--- src/rtl/event_axis_streamer_pkg.sv ---
// Shared types and defaults for the event FIFO to AXI4-Stream packetiser.
// Header layout: {magic[15:0], words per event[15:0], packet sequence number[31:0]}.
package event_axis_streamer_pkg;

    typedef enum logic [1:0] {
        IDLE   = 2'd0,
        HEADER = 2'd1,
        STREAM = 2'd2,
        FLUSH  = 2'd3
    } stream_state_t;

    localparam int          WORDS_PER_EVENT_DEF = 16;
    localparam int          DATA_WIDTH_DEF      = 64;
    localparam logic [15:0] HEADER_MAGIC_DEF    = 16'hE7D0;
    localparam int          SKID_DEPTH          = 2;

    function automatic logic [63:0] pack_header(input logic [15:0] magic,
                                                input logic [15:0] words,
                                                input logic [31:0] seq);
        return {magic, words, seq};
    endfunction

endpackage

--- src/rtl/event_axis_streamer_skid.sv ---
// Two-entry skid buffer between the FIFO read pipeline and the AXI4-Stream master port.
// Latency: one cycle from input push to output valid; outputs come straight from registers.
// Backpressure: in_rdy_o depends only on the spare slot, never combinationally on out_rdy_i.
module event_axis_streamer_skid #(
    parameter int WIDTH = 65
) (
    input  logic             clk,
    input  logic             aresetn,
    input  logic             in_vld_i,
    input  logic [WIDTH-1:0] in_dat_i,
    output logic             in_rdy_o,
    output logic             out_vld_o,
    output logic [WIDTH-1:0] out_dat_o,
    input  logic             out_rdy_i,
    output logic [1:0]       count_o
);

    logic             out_vld_q, out_vld_d;
    logic [WIDTH-1:0] out_dat_q, out_dat_d;
    logic             spare_vld_q, spare_vld_d;
    logic [WIDTH-1:0] spare_dat_q, spare_dat_d;
    logic             push;
    logic             pop;

    assign in_rdy_o  = !spare_vld_q;
    assign out_vld_o = out_vld_q;
    assign out_dat_o = out_dat_q;
    assign count_o   = {1'b0, out_vld_q} + {1'b0, spare_vld_q};

    assign push = in_vld_i & in_rdy_o;
    assign pop  = out_vld_q & out_rdy_i;

    // The spare slot only fills while the output register is held, so it is
    // always the older entry and drains into the output register first.
    always_comb begin
        out_vld_d   = out_vld_q;
        out_dat_d   = out_dat_q;
        spare_vld_d = spare_vld_q;
        spare_dat_d = spare_dat_q;
        if (!out_vld_q || pop) begin
            if (spare_vld_q) begin
                out_vld_d   = 1'b1;
                out_dat_d   = spare_dat_q;
                spare_vld_d = 1'b0;
            end else begin
                out_vld_d = push;
                if (push) begin
                    out_dat_d = in_dat_i;
                end
            end
        end else if (push) begin
            spare_vld_d = 1'b1;
            spare_dat_d = in_dat_i;
        end
    end

    always_ff @(posedge clk or negedge aresetn) begin
        if (!aresetn) begin
            out_vld_q   <= 1'b0;
            out_dat_q   <= '0;
            spare_vld_q <= 1'b0;
            spare_dat_q <= '0;
        end else begin
            out_vld_q   <= out_vld_d;
            out_dat_q   <= out_dat_d;
            spare_vld_q <= spare_vld_d;
            spare_dat_q <= spare_dat_d;
        end
    end

endmodule

--- src/rtl/event_axis_streamer.sv ---
// Drains the event FIFO and emits each event as one header beat plus WORDS_PER_EVENT payload beats.
// Latency: header valid 2 cycles after empty_i falls in IDLE, then one beat per cycle while data and tready allow.
// Backpressure: tready low stalls FIFO reads; the 2-entry skid buffer absorbs the read already in flight.
module event_axis_streamer
    import event_axis_streamer_pkg::*;
#(
    parameter int          WORDS_PER_EVENT = WORDS_PER_EVENT_DEF,
    parameter int          DATA_WIDTH      = DATA_WIDTH_DEF,
    parameter logic [15:0] HEADER_MAGIC    = HEADER_MAGIC_DEF
) (
    input  logic                  clk,
    input  logic                  aresetn,
    input  logic                  empty_i,
    input  logic [DATA_WIDTH-1:0] dout_i,
    output logic                  rd_en_o,
    output logic [DATA_WIDTH-1:0] m_axis_tdata,
    output logic                  m_axis_tvalid,
    input  logic                  m_axis_tready,
    output logic                  m_axis_tlast,
    output logic [31:0]           events_sent_o,
    output logic                  busy_o
);

    localparam int               CNT_W    = $clog2(WORDS_PER_EVENT + 1);
    localparam logic [CNT_W-1:0] WORDS    = CNT_W'(WORDS_PER_EVENT);
    localparam logic [CNT_W-1:0] LAST_IDX = CNT_W'(WORDS_PER_EVENT - 1);

    stream_state_t    state_q, state_d;
    logic [CNT_W-1:0] rd_cnt_q, rd_cnt_d;
    logic [31:0]      events_q, events_d;
    logic             inflight_q;
    logic             inflight_last_q;

    logic                  hdr_vld;
    logic                  rd_window;
    logic                  rd_en;
    logic                  skid_in_vld;
    logic [DATA_WIDTH:0]   skid_in_dat;
    logic                  skid_in_rdy;
    logic                  skid_out_vld;
    logic [DATA_WIDTH:0]   skid_out_dat;
    logic [1:0]            skid_count;
    logic                  push_acc;
    logic                  beat_pop;
    logic [2:0]            occ_next;
    logic [DATA_WIDTH-1:0] header_word;

    assign header_word = DATA_WIDTH'(pack_header(HEADER_MAGIC, 16'(WORDS_PER_EVENT), events_q));
    assign beat_pop    = skid_out_vld & m_axis_tready;

    // The first payload read is issued while the header is being pushed, so the
    // payload beats follow the header back-to-back. A read is only issued when the
    // skid buffer is guaranteed a free slot on the cycle its data returns.
    always_comb begin
        state_d   = state_q;
        rd_cnt_d  = rd_cnt_q;
        events_d  = events_q;
        hdr_vld   = 1'b0;
        rd_window = 1'b0;
        case (state_q)
            IDLE: begin
                rd_cnt_d = '0;
                if (!empty_i) begin
                    state_d = HEADER;
                end
            end
            HEADER: begin
                hdr_vld   = 1'b1;
                rd_window = skid_in_rdy;
                if (skid_in_rdy) begin
                    state_d = STREAM;
                end
            end
            STREAM: begin
                rd_window = 1'b1;
                if (rd_cnt_q == WORDS) begin
                    state_d = FLUSH;
                end
            end
            FLUSH: begin
                if (beat_pop && m_axis_tlast) begin
                    state_d  = IDLE;
                    events_d = events_q + 32'd1;
                end
            end
            default: state_d = IDLE;
        endcase

        skid_in_vld = hdr_vld | inflight_q;
        skid_in_dat = inflight_q ? {inflight_last_q, dout_i} : {1'b0, header_word};
        push_acc    = skid_in_vld & skid_in_rdy;
        occ_next    = {1'b0, skid_count} + {2'b00, push_acc} - {2'b00, beat_pop};

        rd_en = rd_window & !empty_i & (rd_cnt_q < WORDS) & (occ_next < 3'd2);
        if (rd_en) begin
            rd_cnt_d = rd_cnt_q + CNT_W'(1);
        end
    end

    always_ff @(posedge clk or negedge aresetn) begin
        if (!aresetn) begin
            state_q         <= IDLE;
            rd_cnt_q        <= '0;
            events_q        <= '0;
            inflight_q      <= 1'b0;
            inflight_last_q <= 1'b0;
        end else begin
            state_q         <= state_d;
            rd_cnt_q        <= rd_cnt_d;
            events_q        <= events_d;
            inflight_q      <= rd_en;
            inflight_last_q <= rd_en & (rd_cnt_q == LAST_IDX);
        end
    end

    event_axis_streamer_skid #(
        .WIDTH (DATA_WIDTH + 1)
    ) u_skid (
        .clk       (clk),
        .aresetn   (aresetn),
        .in_vld_i  (skid_in_vld),
        .in_dat_i  (skid_in_dat),
        .in_rdy_o  (skid_in_rdy),
        .out_vld_o (skid_out_vld),
        .out_dat_o (skid_out_dat),
        .out_rdy_i (m_axis_tready),
        .count_o   (skid_count)
    );

    assign rd_en_o       = rd_en;
    assign m_axis_tvalid = skid_out_vld;
    assign m_axis_tdata  = skid_out_dat[DATA_WIDTH-1:0];
    assign m_axis_tlast  = skid_out_dat[DATA_WIDTH];
    assign events_sent_o = events_q;
    assign busy_o        = (state_q != IDLE);

endmodule

--- config.mk ---
export PLATFORM = ihp-sg13g2
export DESIGN_NAME = event_axis_streamer
export DESIGN_NICKNAME = d
export VERILOG_FILES = /design/src/rtl/event_axis_streamer_pkg.sv /design/src/rtl/event_axis_streamer_skid.sv /design/src/rtl/event_axis_streamer.sv
export SDC_FILE = /design/constraint.sdc
export NUM_CORES = 1
export LEC_CHECK = 0
export BUFFER_PORTS_ARGS = -buffer_cell sg13g2_buf_2
export CAP_MARGIN = 25
export CORE_MARGIN = 18
export CORE_UTILIZATION = 52
export DETAILED_ROUTE_END_ITERATION = 12
export PLACE_DENSITY = 0.83
export SLEW_MARGIN = 40
export SYNTH_ARGS = -nofsm -noshare
export SYNTH_HDL_FRONTEND = slang
export SYNTH_SLANG_ARGS = --single-unit
--- constraint.sdc ---
create_clock -name clk -period 1.6 [get_ports clk]
set_input_delay 0 -clock clk [delete_from_list [all_inputs] [get_ports clk]]
set_output_delay 0 -clock clk [all_outputs]
set_load 0.005 [all_outputs]
; Word level (Yosys, flattened, before mapping)
; Cells that the tools add are included.
[word_totals]
register_bits = 173
inputBits = 68
wordCells = 62
[op_classes]
n_addsub = 5
n_lt_le_gt_ge = 2
eq_ne = 9
muxes = 15
bitwise = 8
n_reduce_logical = 14
[ops]
columns = operator, n
row1 = $mux 65, 3
row2 = $add 32x1->32 const B, 1
row3 = $mux 5, 2
row4 = $mux 2, 4
row5 = $ne 2x2->1 const B, 4
row6 = $pmux 2 s4, 1
row7 = $reduce_bool 2->1, 4
row8 = $and 1x1->1, 6
row9 = $reduce_and 2->1, 3
row10 = $add 5x1->5 const B, 1
row11 = $eq 5x4->1 const B, 1
row12 = $eq 5x5->1 const B, 1
row13 = $lt 5x5->1 const B, 1
row14 = $eq 2x2->1 const B, 2
row15 = $mux 1, 4
row16 = $reduce_and 4->1, 1
row17 = $add 2x1->3, 1
row18 = $logic_not 1->1, 3
row19 = $lt 3x2->1 const B, 1
row20 = $sub 3x1->3, 1
row21 = $add 1x1->2, 1
row22 = $eq 2x1->1 const B, 1
row23 = $logic_not 2->1, 1
row24 = $pmux 1 s2, 1
row25 = 4 further kinds, 4

; Longest topological paths before layout
; Gate-level depths: netlist (run 1).
[depth]
depth_word = 9
mapped_depth = 9
ltp_nobuf = 5

; Hierarchy
; A second synthesis (run 1) with hierarchy kept.
[unflattened]
hier_cells = 632
hier_area_um2 = 15104.9
[modules_own_cells]
columns = mod, instances, cells_per_inst, area_each_um2, seq_area_each_um2
row1 = event_axis_streamer_skid, 1, 360, 10646.9, 6466.5
row2 = event_axis_streamer, 1, 272, 4458.0, 2008.5

; Worst setup path before layout (run 1)
; No wires, ideal clock.
[synth_path]
path_kind = register to register
startpoint = register state_q[1]
endpoint = register events_q[28] (netlist: events_sent_o[28])
arrival_ps = 1157
required_time_ps = 1476
setup_slack_ps = 319
stages_incl_launch_ff = 9
path_buffers = 3
synth_period_minus_slack_ps = 1281
path_cell_list = dfrbpq_1 > buf_16 > nand4_1 > nor2_2 > nand4_1 > buf_4 > buf_16 > nor4_2 > xor2_1
[synth_via]
elab_chain_len = 2
[synth_lines]
columns = item, line_no
row1 = start: declaration, event_axis_streamer.sv:28  ; stream_state_t state_q, state_d;
row2 = start signal: assignment, event_axis_streamer.sv:108  ; state_q <= state_d;
row3 = $eq 2x2->1, event_axis_streamer.sv:60  ; case (state_q)
row4 = $reduce_and 2->1 (no source line), --
row5 = end signal: assignment, event_axis_streamer.sv:110  ; events_q <= events_d;
row6 = end: declaration, event_axis_streamer.sv:30  ; logic [31:0] events_q, events_d;
; Every way passes these cells.
; A chain may end at the register's enable or synchronous reset.

; Final worst setup path (run 1)
[layout_path]
startpoint = register events_q[7] (netlist: events_sent_o[7])
endpoint = register events_q[20] (netlist: events_sent_o[20])
[layout_via]
elab_chain_len = 1
[layout_lines]
columns = item, line_no
row1 = $add 32x1->32, event_axis_streamer.sv:83  ; events_d = events_q + 32'd1;
; Every way passes these cells.

==> impl_metrics.json, run 1 <==
{
  "period_minus_slack_ns": 1.512,
  "port_buffers": 167,
  "synth_area_leaders": "dfrbpq_1, o21ai_1, nand2_1",
  "place.detailed.hpwl_um": 22860,
  "yosysTopAreaCellShare": 0.5831,
  "multiInputGateArea_sq_mm": 0.005269,
  "hold_viol_final": 0,
  "yosysMostFrequentCell": "dfrbpq_1",
  "grt_antenna_before_repair": 0,
  "ys_ff_latch": 173,
  "r2r_start": "events_sent_o[7]$_DFFE_PN0P_",
  "period_share": 0.9451,
  "synthCells": 865,
  "holdCritPathClass": "input port to async pin",
  "regArea_sq_mm": 0.008475,
  "relSlewSlack": 0.8166,
  "layout_setup_ws_ns": 0.08778,
  "p_sw_frac": 0.2321,
  "num_io_pins": 168,
  "taps": 0,
  "start_util": 0.5369,
  "drv_cap": 0,
  "worstSetupPathType": "register to register",
  "synthTopCellsByCount": "dfrbpq_1, nand2_1, o21ai_1",
  "clkPwrFrac": 0.276,
  "status": "finished, violations left",
  "peakVddDrop_uv": 6047,
  "synth_fp_nets": 933,
  "finalWeightedCongestion": 0.5237,
  "rrSetupSlack_ns": 0.09,
  "synth.cell_area_sq_mm": 0.01454,
  "endpoint_kind": "register",
  "final_nets": 1281,
  "avgRoutedWirePerCell_um": 26.18,
  "worst-path-max-fanout": 8,
  "htree_levels": 5,
  "cts_tree": "done",
  "leakagePower_nw": 662.6,
  "violations": "fanout limit",
  "drv_fanout": 1,
  "ys_types": 28,
  "cts-root-buf": "buf_8",
  "seq_power_share": 0.537,
  "rows": 43,
  "cts_made_buffers": 49,
  "core_sq_mm": 0.02707,
  "worstReg2RegEnd": "events_sent_o[20]$_DFFE_PN0P_",
  "internal-power_mw": 12.25,
  "setup_viol": 0,
  "synth-seq-area-share": 0.5831,
  "fillers": 1148,
  "power_frac_comb": 0.187,
  "dieArea_sq_mm": 0.04129,
  "cp_cell_sequence": "nand4_1 -> nor4_2 -> nand4_1 -> buf_2 -> buf_2 -> nor3_2 -> xor2_1",
  "synthFlopType": "dfrbpq_1",
  "clkSinkCount": 173,
  "worst_slew_pin_slew_ns": 0.4599,
  "grt_pass1_wl_um": 49960,
  "required_ns": 1.83,
  "cp_slowest_cell": "dfrbpq_1",
  "path_buf_inv": 2,
  "avgSynthCellArea_sq_um": 16.80,
  "maxSlewViolCount": 0,
  "grt_max_degree": 17,
  "area_delta_synth_final_pct": 31.63,
  "dr.pass1.iters": 4,
  "drt_iter0_markers": 436,
  "post-place-ws_ns": 0.01169,
  "pwr_density_cell_mw_per_mm2": 833.6,
  "drcViolationCount": 0,
  "yosys.area.top_type": "dfrbpq_1",
  "grt_overflow": 0,
  "p_total_mw": 15.95,
  "fmax_ghz": 0.6613,
  "ff2ff_path_depth": 7,
  "ant_nets": 0,
  "grtUsageTotal": 0.1029,
  "startpoint_type": "register",
  "clock_skew_ns": 0.007271,
  "wl_um": 32040,
  "via_per_inst": 6.044,
  "insertion_delay_ns": 0.37,
  "drive_gt1_frac": 0.1944,
  "n_antenna_cell": 0,
  "die_height_um": 203.2,
  "critPathMaxStageDelay_ns": 0.24,
  "yosys_warnings": 1,
  "crit_family": "simple AND/OR/NAND/NOR gates",
  "clockBufferDepth": 3,
  "vias": 7398,
  "path_clk_slew_ns": 0.03,
  "die_w_um": 203.2,
  "arrival_ns": 1.75,
  "net-switching-power_mw": 3.701,
  "first_global_vias": 7305
}
-- sequential cells by signal, summed over array words and instances, names as in the netlist --
signal,cells
events_sent_o,32
inflight_last_q,1
inflight_q,1
rd_cnt_q,5
state_q,2
u_skid.out_dat_o,65
u_skid.out_vld_o,1
u_skid.spare_dat_q,65
u_skid.spare_vld_q,1
-- power groups by stage --
stage                     Sequential, mW  Clock [mW]  Combinational (mW)
after global placement              8.57           0                2.72
after global routing                8.69        4.63                3.35
after CTS                           8.57        4.42                2.96
after detailed placement            8.61           0                2.82
final                               8.57        4.40                2.99
after floorplan                     8.34           0                1.58
-- cells by family (layout without fill, tap and decap cells) --
kind of cell              Yosys count  in the layout  share of synthesized area
muxes                               3              3                   0.003745
xor gates and xnor gates           33             33                    0.03296
and+or+nand+nor                   312            312                     0.1731
buffers and inverters             103            462                    0.05518
DFF                               173            173                     0.5831
AOI/OAI and AO/OA                 241            241                     0.1519
-- layer usage --
metal | up-vias | wire (um) | track usage
Metal5 | - | 0 | 0
Metal3 | 180 | 13030 | 0.1476
Metal1 | 3732 | - | -
Metal4 | 0 | 1326 | 0.002574
Metal2 | 3486 | 17690 | 0.2766
-- worst max path at each step --
stage                     slack (ns)                       endpoint  cells after the start                     startpoint
after detailed placement        0.01  events_sent_o[25]$_DFFE_PN0P_                      6  events_sent_o[10]$_DFFE_PN0P_
after floorplan                 0.32  events_sent_o[28]$_DFFE_PN0P_                      8         state_q[1]$_DFFE_PN0P_
after global placement          0.16  events_sent_o[20]$_DFFE_PN0P_                      7   events_sent_o[9]$_DFFE_PN0P_
after global routing           -0.03  events_sent_o[20]$_DFFE_PN0P_                      7   events_sent_o[7]$_DFFE_PN0P_
after CTS                       0.05  events_sent_o[20]$_DFFE_PN0P_                      7  events_sent_o[10]$_DFFE_PN0P_
final                           0.09  events_sent_o[20]$_DFFE_PN0P_                      7   events_sent_o[7]$_DFFE_PN0P_
-- stage by stage --
stage | util | cell area, sq um | cells | hold WS (ns) | setup TNS [ns]
after floorplan | - | 14540 | 865 | 0.09686 | 0
after global placement | 0.6069 | 16430 | 1092 | 0.1436 | 0
after detailed placement | 0.6072 | 16440 | 1093 | 0.1440 | 0
after CTS | 0.7056 | 19100 | 1221 | 0.03045 | 0
after global routing | 0.7067 | 19130 | 1224 | 0.03361 | -0.03073
final | 0.7067 | 19130 | 1224 | 0.03053 | 0
-- what timing repair did --
action,4_1_cts,5_1_grt
setup buffers,0,3
hold buffers,66,0
endpoints found under the hold margin,129,0
setup endpoints to repair,2,13
gates resized for setup,1,1
pin swaps,0,2
-- cell type report --
cell class                 count  area share
sequential                   173      0.4430
multi-input combinational    589      0.2754
timing repair buffer         363      0.1888
clock buffer                  49     0.07862
inverter                      37     0.01053
clock inverter                13    0.003698
-- layout by cell type (no fill, tap or decap), types with 6 or more instances in the layout --
cell             n
nand2_1        162
dfrbpq_1       173
nor4_1           6
a21oi_1         97
buf_1          118
buf_8           36
nand4_1          9
inv_1           50
buf_2          174
buf_16          16
o21ai_1        133
nand3_1          8
nor3_2           6
nor2b_1         34
a22oi_1         10
xor2_1          14
nor2_1          70
xnor2_1         19
dlygate4sd3_1   66
Note: power is estimated with default switching activity, not from simulation.
==> inputs of run 2 (changes only) <==
--- a/config.mk
+++ b/config.mk
@@ -9,7 +9,9 @@
 export CAP_MARGIN = 25
 export CORE_MARGIN = 18
 export CORE_UTILIZATION = 52
+export CTS_CLUSTER_SIZE = 4
 export DETAILED_ROUTE_END_ITERATION = 12
+export GPL_TIMING_DRIVEN = 0
 export PLACE_DENSITY = 0.83
 export SLEW_MARGIN = 40
 export SYNTH_ARGS = -nofsm -noshare
==> impl_metrics.json, run 2 (synthesis results as in run 1) <==
{
  "status": "finished, violations left",
  "violations": "fanout limit",
  "pwr_density_cell_mw_per_mm2": 825.4,
  "cts-root-buf": "buf_8",
  "n_antenna_cell": 0,
  "insertion_delay_ns": 0.37,
  "maxSlewViolCount": 0,
  "cts_tree": "done",
  "grt_pass1_wl_um": 55340,
  "clkSinkCount": 173,
  "die_height_um": 203.2,
  "p_total_mw": 16.11,
  "clock_skew_ns": 0.004902,
  "wl_metal4_um": 2417,
  "drv_fanout": 1,
  "final_util": 0.7209,
  "hold_viol_final": 0,
  "required_ns": 1.85,
  "final_nets": 1314,
  "dp_cells": 1119,
  "layout_common_cells": "buf_2, dfrbpq_1, nand2_1",
  "final_common_cell": "buf_2",
  "rows": 43,
  "period_minus_slack_ns": 1.513,
  "area_delta_synth_final_pct": 34.27,
  "final_cell_count_no_fill": 1257,
  "setup_viol": 0,
  "die_w_um": 203.2,
  "num_io_pins": 168,
  "first_global_vias": 7737,
  "period_share": 0.9456,
  "dieArea_sq_mm": 0.04129,
  "grt_antenna_before_repair": 0,
  "worst-path-max-fanout": 8,
  "peakVddDrop_uv": 13510,
  "wl_um": 36720,
  "avgRoutedWirePerCell_um": 29.22,
  "place.detailed.hpwl_um": 26230,
  "drive_gt1_frac": 0.2124,
  "via_per_inst": 6.173,
  "drv_cap": 0,
  "clockBufferDepth": 3,
  "startpoint_type": "register",
  "relSlewSlack": 0.8846,
  "port_buffers": 167,
  "vias": 7759,
  "htree_levels": 5,
  "holdCritPathClass": "input port to register",
  "start_util": 0.5369,
  "path_clk_slew_ns": 0.03,
  "grt_max_degree": 17,
  "dr.pass1.iters": 4,
  "grtUsageTotal": 0.1169,
  "worstSetupPathType": "register to register",
  "drt_iter0_markers": 548,
  "worst_slew_pin_slew_ns": 0.2893,
  "fin_area_sq_mm": 0.01952,
  "ant_nets": 0,
  "leakagePower_nw": 644.9,
  "core_sq_mm": 0.02707,
  "metal2Wirelength_um": 19280,
  "post_dp_cell_area_sq_mm": 0.01668,
  "drcViolationCount": 0,
  "grt_overflow": 0,
  "taps": 0,
  "finalWeightedCongestion": 0.5260,
  "wl_metal3_um": 15000,
  "arrival_ns": 1.76,
  "cts_made_buffers": 49,
  "fmax_ghz": 0.6609,
  "endpoint_kind": "register"
}
## run 2: cell count changes in the layout (fill, tap and decap cells not counted), sizes merged
cell,previous run,this run
buf,346,379
## run 2: stage by stage
stage	setup TNS [ns]	worst slack, ns	hold slack [ns]
after floorplan	0	0.3188	0.09686
after global routing	-0.1860	-0.05682	0.1651
after CTS	0	0.0003926	0.1474
after detailed placement	-15.77	-0.3503	0.1731
after global placement	-114.94	-0.7233	0.1692
final	0	0.08700	0.1850
## run 2: final timing paths
path                            slack, ns  depth (start not counted)                            endpoint                             start
worst max-delay path                 0.09                          8       events_sent_o[28]$_DFFE_PN0P_     events_sent_o[15]$_DFFE_PN0P_
worst min-delay path                 0.19                          4  u_skid.spare_dat_q[56]$_DFFE_PN0P_                        dout_i[56]
worst max register to register       0.09                          8       events_sent_o[28]$_DFFE_PN0P_     events_sent_o[15]$_DFFE_PN0P_
worst min register to register       0.28                          2    u_skid.out_dat_o[11]$_DFFE_PN0P_  u_skid.out_dat_o[11]$_DFFE_PN0P_
max in group asynchronous            0.56                          6    u_skid.out_dat_o[62]$_DFFE_PN0P_                           aresetn
min in group asynchronous            0.24                          3   u_skid.spare_dat_q[7]$_DFFE_PN0P_                           aresetn
## run 2: layout make-up
cell class                 instances  area (sq um)
sequential                       173          8479
clock inverter                    13         70.76
timing repair buffer             333          3397
buffer                            63         586.1
inverter                          37         201.4
fill                            1135          7557
multi-input combinational        589          5278
clock buffer                      49          1504
## run 2: report_power, final
group / internal (mW) / switching [mW]
logic: 1.32 / 1.97
clock network: 2.99 / 1.42
registers: 7.92 / 0.495
## run 2: critical path, stage by stage, from the launching register on
cell and delay, ns:
dfrbpq_1 0.22, nand4_1 0.22, nor4_2 0.19, nand4_1 0.20, buf_4 0.15, buf_16 0.08, buf_4 0.11, nor4_2 0.11
xor2_1 0.12
## run 2: timing repair
item                                   4_1_cts  5_1_grt
setup endpoints to repair                   97      107
hold buffers                                66        0
pin swaps                                    2        4
resized for setup                           13       19
setup buffers                                4        9
endpoints found under the hold margin      125        0
## run 2: per-layer routing
layer   share of wire  track usage  vias up
Metal5        0.00068            0        -
Metal1              -            -     3798
Metal4          0.066     0.009332        4
Metal3           0.41       0.1687      312
Metal2           0.52       0.3063     3645
==> inputs of run 3 (changes only) <==
--- a/config.mk
+++ b/config.mk
@@ -6,13 +6,16 @@
 export NUM_CORES = 1
 export LEC_CHECK = 0
 export BUFFER_PORTS_ARGS = -buffer_cell sg13g2_buf_2
-export CAP_MARGIN = 25
+export CAP_MARGIN = 20
+export CELL_PAD_IN_SITES_DETAIL_PLACEMENT = 0
+export CELL_PAD_IN_SITES_GLOBAL_PLACEMENT = 1
 export CORE_MARGIN = 18
-export CORE_UTILIZATION = 52
+export CORE_UTILIZATION = 44
+export CTS_CLUSTER_DIAMETER = 30
 export CTS_CLUSTER_SIZE = 4
 export DETAILED_ROUTE_END_ITERATION = 12
 export GPL_TIMING_DRIVEN = 0
-export PLACE_DENSITY = 0.83
+export PLACE_DENSITY = 0.87
 export SLEW_MARGIN = 40
 export SYNTH_ARGS = -nofsm -noshare
 export SYNTH_HDL_FRONTEND = slang
==> impl_metrics.json, run 3 (synthesis results as in run 1) <==
{
  "status": "finished, violations left",
  "violations": "fanout limit",
  "rows": 47,
  "worstSetupPathType": "register to register",
  "fillers": 1676,
  "clkSinkCount": 173,
  "fmax_ghz": 0.6635,
  "grt_pass1_wl_um": 53270,
  "final_nets": 1317,
  "htree_levels": 5,
  "arrival_ns": 1.75,
  "grt_antenna_before_repair": 0,
  "drv_cap": 0,
  "drive_gt1_frac": 0.2190,
  "cts_tree": "done",
  "insertion_delay_ns": 0.38,
  "maxSlewViolCount": 0,
  "place.detailed.hpwl_um": 26410,
  "vias": 7310,
  "die_w_um": 217.8,
  "period_share": 0.9420,
  "clockBufferDepth": 3,
  "area_delta_synth_final_pct": 34.94,
  "dr.pass1.iters": 4,
  "hold_viol_final": 0,
  "tns_ns": 0,
  "drv_fanout": 1,
  "rsz0062_at_grt": "true",
  "grt_max_degree": 17,
  "ant_nets": 0,
  "core_sq_mm": 0.03223,
  "grtUsageTotal": 0.09732,
  "pwr_density_cell_mw_per_mm2": 819.0,
  "start_util": 0.4509,
  "drcViolationCount": 0,
  "startpoint_type": "register",
  "via_per_inst": 5.802,
  "finalWeightedCongestion": 0.5299,
  "path_clk_slew_ns": 0.03,
  "drt_iter0_markers": 334,
  "cts-root-buf": "buf_8",
  "layout_common_cells": "buf_2, dfrbpq_1, nand2_1",
  "multiInputGateArea_sq_mm": 0.005289,
  "peakVddDrop_uv": 24200,
  "final_common_cell": "buf_2",
  "regArea_sq_mm": 0.008484,
  "grt_overflow": 0,
  "setup_viol": 0,
  "cts_made_buffers": 49,
  "wl_um": 35000,
  "die_height_um": 217.8,
  "fin_area_sq_mm": 0.01961,
  "relSlewSlack": 0.9011,
  "n_antenna_cell": 0,
  "p_total_mw": 16.06,
  "dieArea_sq_mm": 0.04742,
  "taps": 0,
  "first_global_vias": 7637,
  "holdCritPathClass": "input port to register",
  "avgRoutedWirePerCell_um": 27.78,
  "endpoint_kind": "register",
  "worst-path-max-fanout": 8,
  "post_dp_cell_area_sq_mm": 0.01667,
  "required_ns": 1.84,
  "period_minus_slack_ns": 1.507,
  "final_util": 0.6085,
  "port_buffers": 167,
  "worst_slew_pin_slew_ns": 0.2479,
  "num_io_pins": 168,
  "whs_ns": 0.1732,
  "clock_skew_ns": 0.01184,
  "leakagePower_nw": 934.3
}
## run 3: changes by cell type in the layout (fill, tap and decap cells not counted), moves of 2 or more
cell      change
buf_1         -2
dfrbpq_1      -3
buf_2         +3
dfrbpq_2      +3
## run 3: report_power, final
part,switching [mW],internal [mW]
combinational,1.89,1.34
sequential,0.471,7.92
clock,1.45,2.99
## run 3: path summary, 6_finish.rpt
kind,slack [ns],startpoint,end,depth (start not counted)
setup / recovery,0.09,events_sent_o[0]$_DFFE_PN0P_,events_sent_o[15]$_DFFE_PN0P_,10
max in group asynchronous,0.58,aresetn,u_skid.out_dat_o[43]$_DFFE_PN0P_,6
setup reg to reg,0.09,events_sent_o[0]$_DFFE_PN0P_,events_sent_o[15]$_DFFE_PN0P_,10
hold reg to reg,0.28,u_skid.out_dat_o[25]$_DFFE_PN0P_,u_skid.out_dat_o[25]$_DFFE_PN0P_,2
hold / removal,0.17,dout_i[58],u_skid.spare_dat_q[58]$_DFFE_PN0P_,4
min in group asynchronous,0.20,aresetn,u_skid.spare_dat_q[10]$_DFFE_PN0P_,3
## run 3: metal layers
layer | GRT usage | routed length [um] | part of all wire | vias to the layer above
Metal1 | - | - | - | 3794
Metal5 | 0 | 0 | 0 | -
Metal3 | 0.1549 | 15520 | 0.44 | 141
Metal2 | 0.2443 | 18550 | 0.53 | 3375
Metal4 | 0 | 926 | 0.026 | 0
## run 3: cell type report
class,instances,share of cell area
Buffer,62,0.02997
Clock buffer,49,0.07669
Clock inverter,13,0.003608
Inverter,37,0.01027
Multi-Input combinational cell,589,0.2697
Sequential cell,173,0.4326
Timing Repair Buffer,337,0.1772
## run 3: worst max-delay path: stages, from the launching register on
cell and delay, ns:
dfrbpq_2 0.19, buf_8 0.08, nand4_1 0.13, buf_1 0.11, buf_1 0.08, buf_1 0.08, nor3_2 0.15, nand2b_1 0.14
buf_4 0.13, nor4_2 0.15, xor2_1 0.13
## run 3: timing repair
item                                    in CTS  in global routing
pin swaps                                    2                  9
hold buffers                                66                  0
endpoints found under the setup margin     112                120
resized for setup                           22                 23
hold endpoints to repair                   131                  0
setup buffers                                8                 10
## run 3: through the flow
stage / instances / worst slack, ns
3_3_place_gp: 1032 / -0.7688
6_report: 1260 / 0.09284
5_1_grt: 1260 / -0.07436
3_5_place_dp: 1118 / -0.3681
2_1_floorplan: 865 / 0.3188
4_1_cts: 1254 / 0.0005704
